[src/rtl/decode_stage.sv]
// RV32 decode stage: registers IF/ID into an ID/EX bundle, holds the 2R1W register file,
// handles the stall handshake, flush and load-use bubbles. Define ID_BYPASS_EN for regfile write-through.
module decode_stage #(
  parameter int XLEN  = 32,
  parameter int NREGS = 32,
  parameter int RAW   = $clog2(NREGS)
) (
  input  logic            clk,
  input  logic            reset,
  input  logic            if_id_valid,
  input  logic [31:0]     if_id_ir,
  input  logic [XLEN-1:0] if_id_npc,
  output logic            id_ready,
  input  logic            flush,
  input  logic            ex_ready,
  input  logic            wb_we,
  input  logic [4:0]      wb_rd,
  input  logic [XLEN-1:0] wb_data,
  output logic            id_ex_valid,
  output logic [XLEN-1:0] id_ex_npc,
  output logic [31:0]     id_ex_ir,
  output logic [XLEN-1:0] id_ex_rs1_val,
  output logic [XLEN-1:0] id_ex_rs2_val,
  output logic [XLEN-1:0] id_ex_imm,
  output logic [4:0]      id_ex_rd,
  output logic [2:0]      id_ex_fmt
);

  localparam logic [2:0] FMT_R   = 3'd0;
  localparam logic [2:0] FMT_I   = 3'd1;
  localparam logic [2:0] FMT_S   = 3'd2;
  localparam logic [2:0] FMT_B   = 3'd3;
  localparam logic [2:0] FMT_U   = 3'd4;
  localparam logic [2:0] FMT_J   = 3'd5;
  localparam logic [2:0] FMT_ILL = 3'd6;

  logic [XLEN-1:0] regs_reg [NREGS];
  logic [NREGS-1:0] we_vec;
  logic [4:0]       rd_idx [2];

  logic            valid_reg;
  logic [XLEN-1:0] npc_reg, rs1_reg, rs2_reg, imm_reg;
  logic [31:0]     ir_reg;
  logic [4:0]      rd_reg;
  logic [2:0]      fmt_reg;

  logic [2:0]      fmt_next;
  logic [31:0]     imm32_next;
  logic            advance, hazard, load_bundle;

  // Entry 0 never gets a write strobe, so it stays at its reset value of zero.
  genvar gi;
  generate
    for (gi = 0; gi < NREGS; gi++) begin : g_we
      assign we_vec[gi] = (gi != 0) && wb_we && (wb_rd == 5'(gi));
    end
  endgenerate

  always_ff @(posedge clk or negedge reset) begin
    if (!reset) begin
      for (int i = 0; i < NREGS; i++) regs_reg[i] <= '0;
    end else begin
      for (int i = 0; i < NREGS; i++) begin
        if (we_vec[i]) regs_reg[i] <= wb_data;
      end
    end
  end

  assign rd_idx[0] = if_id_ir[19:15];
  assign rd_idx[1] = if_id_ir[24:20];

  generate
    for (gi = 0; gi < 2; gi++) begin : g_rd
      logic [XLEN-1:0] val;
      always_comb begin
        val = '0;
        if (rd_idx[gi] != 5'd0 && {27'd0, rd_idx[gi]} < 32'(NREGS)) begin
`ifdef ID_BYPASS_EN
          if (wb_we && wb_rd == rd_idx[gi]) val = wb_data;
          else val = regs_reg[rd_idx[gi][RAW-1:0]];
`else
          val = regs_reg[rd_idx[gi][RAW-1:0]];
`endif
        end
      end
    end
  endgenerate

  always_comb begin
    fmt_next   = FMT_ILL;
    imm32_next = '0;
    case (if_id_ir[6:0])
      7'b0010011, 7'b0000011, 7'b1100111, 7'b1110011: begin
        fmt_next   = FMT_I;
        imm32_next = {{20{if_id_ir[31]}}, if_id_ir[31:20]};
      end
      7'b0100011: begin
        fmt_next   = FMT_S;
        imm32_next = {{20{if_id_ir[31]}}, if_id_ir[31:25], if_id_ir[11:7]};
      end
      7'b1100011: begin
        fmt_next   = FMT_B;
        imm32_next = {{19{if_id_ir[31]}}, if_id_ir[31], if_id_ir[7],
                      if_id_ir[30:25], if_id_ir[11:8], 1'b0};
      end
      7'b0110111, 7'b0010111: begin
        fmt_next   = FMT_U;
        imm32_next = {if_id_ir[31:12], 12'b0};
      end
      7'b1101111: begin
        fmt_next   = FMT_J;
        imm32_next = {{11{if_id_ir[31]}}, if_id_ir[31], if_id_ir[19:12],
                      if_id_ir[20], if_id_ir[30:21], 1'b0};
      end
      7'b0110011: fmt_next = FMT_R;
      default:    fmt_next = FMT_ILL;
    endcase
  end

  // A load in ID/EX whose rd feeds the incoming instruction costs exactly one bubble.
  assign advance     = ex_ready | ~valid_reg;
  assign hazard      = valid_reg && (ir_reg[6:0] == 7'b0000011) && (rd_reg != 5'd0) &&
                       ((rd_reg == rd_idx[0]) || (rd_reg == rd_idx[1])) && if_id_valid;
  assign id_ready    = flush | (advance & ~hazard);
  assign load_bundle = advance & if_id_valid & ~hazard;

  always_ff @(posedge clk or negedge reset) begin
    if (!reset) begin
      valid_reg <= 1'b0;
      npc_reg   <= '0;
      ir_reg    <= '0;
      rs1_reg   <= '0;
      rs2_reg   <= '0;
      imm_reg   <= '0;
      rd_reg    <= '0;
      fmt_reg   <= '0;
    end else if (flush) begin
      valid_reg <= 1'b0;
    end else if (load_bundle) begin
      valid_reg <= 1'b1;
      npc_reg   <= if_id_npc;
      ir_reg    <= if_id_ir;
      rs1_reg   <= g_rd[0].val;
      rs2_reg   <= g_rd[1].val;
      imm_reg   <= XLEN'(signed'(imm32_next));
      rd_reg    <= if_id_ir[11:7];
      fmt_reg   <= fmt_next;
    end else if (advance) begin
      valid_reg <= 1'b0;
    end
  end

  assign id_ex_valid   = valid_reg;
  assign id_ex_npc     = npc_reg;
  assign id_ex_ir      = ir_reg;
  assign id_ex_rs1_val = rs1_reg;
  assign id_ex_rs2_val = rs2_reg;
  assign id_ex_imm     = imm_reg;
  assign id_ex_rd      = rd_reg;
  assign id_ex_fmt     = fmt_reg;

endmodule

[config.mk]
export PLATFORM = asap7
export DESIGN_NAME = decode_stage
export DESIGN_NICKNAME = d
export VERILOG_FILES = /design/src/rtl/decode_stage.sv
export SDC_FILE = /design/constraint.sdc
export NUM_CORES = 2
export LEC_CHECK = 0
export ABC_AREA = 1
export BUFFER_PORTS_ARGS = -buffer_cell BUFx4_ASAP7_75t_R
export CAP_MARGIN = 20
export CORE_MARGIN = 2.5
export CORE_UTILIZATION = 57
export CORNER = TC
export CTS_CLUSTER_SIZE = 30
export DETAILED_ROUTE_END_ITERATION = 16
export PLACE_DENSITY_LB_ADDON = 0.12
export SLEW_MARGIN = 30
export SYNTH_ARGS = -nofsm -noshare
export SYNTH_HDL_FRONTEND = slang
export SYNTH_SLANG_ARGS = --single-unit
[constraint.sdc]
# times in ps, capacitances in fF
create_clock -name clk -period 784 [get_ports clk]
set_input_delay 78.4 -clock clk [delete_from_list [all_inputs] [get_ports clk]]
set_output_delay 78.4 -clock clk [all_outputs]
set_load 1 [all_outputs]
==> reports/metrics.yaml <==
yosys:
  ys.flop_type: "DFFASRHQNx1"
  synth.avg_cell_area_um2: 0.134
  synthTopCellsByCount: "NAND2x1 (1276), AOI21x1 (1176), DFFASRHQNx1 (1156)"
  yosys_warnings: 1
  syn_area_mm2: 0.00116
  synth_cell_types: 29
  yosys.area.top_type: "DFFASRHQNx1"
  synthTopCellsByArea: "DFFASRHQNx1 (38%), AOI21x1 (12%), NAND2x1 (9.7%)"
  synth-async-reset-ratio_pct: 100
  synth_top_area_share_pct: 37.9
  syn_inst: 8632
  yosysMostFrequentCell: "NAND2x1"
  yosysSeqAreaShare_pct: 37.9
  ys_ff_latch: 1156
sta:
  hold_ws_ps: 14.8
  worst_pin_slew_ps: 358
  finalSetupViolCount: 0
  finalSetupTns_ps: 0
  finalHoldViolations: 0
  rsz0062_at_grt: "no"
  min_period_ps: 539
  fmax_ghz: 1.85
  drv_slew: 31
  min_period_over_period_pct: 68.8
  clock_skew_ps: 10.1
  relSlewSlack_pct: -12.0
global_routing:
  grt_pass1_wl_um: 46900
  gr-total-overflow: 0
  busiest_layer: "M2"
  grt_max_degree: 124
  m2_usage_pct: 36.1
  use_m3_pct: 31.8
  grt_pass1_vias: 73052
  track_usage_pct: 15.2
  use_m4_pct: 3.92
route:
  wl_per_cell_um: 3.22
  vias_per_cell: 8.48
  drt-initial-drc-count: 1786
  wl_m4_um: 5020
  postRouteAntennaNets: 0
  vias: 85393
  wl_m2_um: 10600
  drt_wl_total_um: 32400
  drt-pass1-iter-count: 4
  drc: 0
  wl_m3_um: 16100
floorplanning:
  dieArea_mm2: 0.00250
  chipWidth_um: 50.0
  ios: 277
  core_area_mm2: 0.00202
  rows: 166
  die_height_um: 50.0
  initial_core_util_pct: 57.3
hold_path:
  hp-class: "in2reg"
  whs_path_depth: 3
clock_tree:
  numCtsBuffers: 70
  cts.clk_slew.worst_paths_ps: 15
  cts_tree: "built"
  clk_latency_ps: 101
  clock-sinks: 1156
  hold_buffers: 40
  cts_buffer_depth: 3
  root_buffer: "BUFx16f"
  cts_resized: 0
  cts_setup_buffers: 0
  cts.htree.levels: 3
final_layout:
  finalNetCount: 9714
  area_delta_synth_final_pct: 8.75
  n_antenna_cell: 0
  nFillCells: 10583
  largest_register_ffs: 992
  drive_gt1_share_pct: 17.2
critical_path:
  crit_fanout: 92
  required_ps: 855
  r2r_cells: 9
  cp.arrival_ps: 611
  crit_path_start_kind: "input pin"
  cp-end-kind: "register"
  criticalPathCategory: "in2reg"
placement:
  dp_hpwl_um: 19400
  gp_congestion: 0.589
  io_buffers: 276
pwr:
  powerDensity_mw_per_mm2: 4530
  leakage_nw: 849
  ir_drop_mv: 2.32
run_status:
  status: "complete, but fails checks"
  violations: "slew limit"
flow_run:
  maxCapViolations: 0
layout make-up:
class | count | area (µm²) | share of cell area, %
clock buffer | 108 | 36.1 | 2.87
multi-input combinational | 6087 | 628 | 49.9
clock inverter | 10 | 0.948 | 0.0754
tie | 1156 | 50.6 | 4.02
inverter | 615 | 27.6 | 2.19
timing repair buffer | 521 | 64.2 | 5.10
sequential | 1156 | 438 | 34.9
tap | 416 | 12.1 | 0.965
layout by cell type (no fill, tap or decap), drive strengths merged:
| cell | instances |
|---|---|
| AND2 | 42 |
| AND3 | 17 |
| AO21 | 632 |
| AOI21 | 1176 |
| AOI22 | 2 |
| BUF | 629 |
| DFFASRHQN | 1156 |
| INV | 625 |
| NAND2 | 1487 |
| NAND3 | 189 |
| NOR2 | 982 |
| NOR3 | 8 |
| OA21 | 744 |
| OAI21 | 772 |
| OAI22 | 1 |
| OR2 | 1 |
| OR3 | 27 |
| TIEHI | 1156 |
| XOR2 | 7 |
worst paths after layout:
path,from,end,slack [ps]
max,if_id_ir[21],id_ex_rs2_val[26]$_DFFE_PN0P_,245
max in group asynchronous,reset,regs_reg[156]$_DFFE_PN0P_,509
min in group asynchronous,reset,regs_reg[739]$_DFFE_PN0P_,22
min,if_id_ir[7],id_ex_ir[7]$_DFFE_PN0P_,15
max reg2reg,id_ex_ir[10]$_DFFE_PN0P_,id_ex_rs1_val[22]$_DFFE_PN0P_,324
min reg2reg,id_ex_rs1_val[2]$_DFFE_PN0P_,id_ex_rs1_val[2]$_DFFE_PN0P_,65
logic make-up (layout without fill, tap and decap cells):
| family | count (synthesis) | in the layout | share of synthesized area (%) |
|---|---|---|---|
| simple gates | 2753 | 2753 | 23.1 |
| compound gates | 3327 | 3327 | 31.0 |
| buf+inv | 1388 | 1254 | 7.81 |
| flops | 1156 | 1156 | 37.9 |
| other cells | 1 | 1156 | 0.00378 |
| xor+xnor | 7 | 7 | 0.0971 |
metal layers:
| metal | share of wire (%) | vias up |
|---|---|---|
| M1 | - | 28915 |
| M2 | 33 | 48817 |
| M3 | 50 | 7227 |
| M4 | 15 | 424 |
| M5 | 2.1 | 10 |
| M6 | 0.012 | 0 |
| M7 | 0 | - |
stage by stage:
stage / utilization [%] / area (µm²) / power (mW) / std cells / setup slack, ps
2_1_floorplan: - / 1210 / 3.71 / 9787 / 474
3_3_place_gp: 59.8 / 1200 / 3.98 / 9873 / 203
3_5_place_dp: 59.9 / 1210 / 4.01 / 9884 / 204
4_1_cts: 61.9 / 1250 / 5.67 / 10042 / 311
5_1_grt: 62.4 / 1260 / 5.84 / 10069 / 257
6_report: 62.4 / 1260 / 5.70 / 10069 / 245
critical path: stages:
cell	delay, ps
BUFx12	36
INVx8	57
BUFx10	57
BUFx24	65
AOI21x1	36
OAI21x1	21
NAND3x1	23
NAND2x1	16
AOI21x1	18
NOR2x1	22
OAI21x1	15
where the power goes:
| part | internal [mW] | leakage (nW) | total, mW | switching, mW |
|---|---|---|---|---|
| combinational | 0.762 | 582 | 1.73 | 0.969 |
| sequential | 1.96 | 208 | 2.28 | 0.323 |
| clock | 1.03 | 58.7 | 1.69 | 0.658 |
| total | 3.75 | 849 | 5.70 | 1.95 |
(Power assumes the default switching activity.)
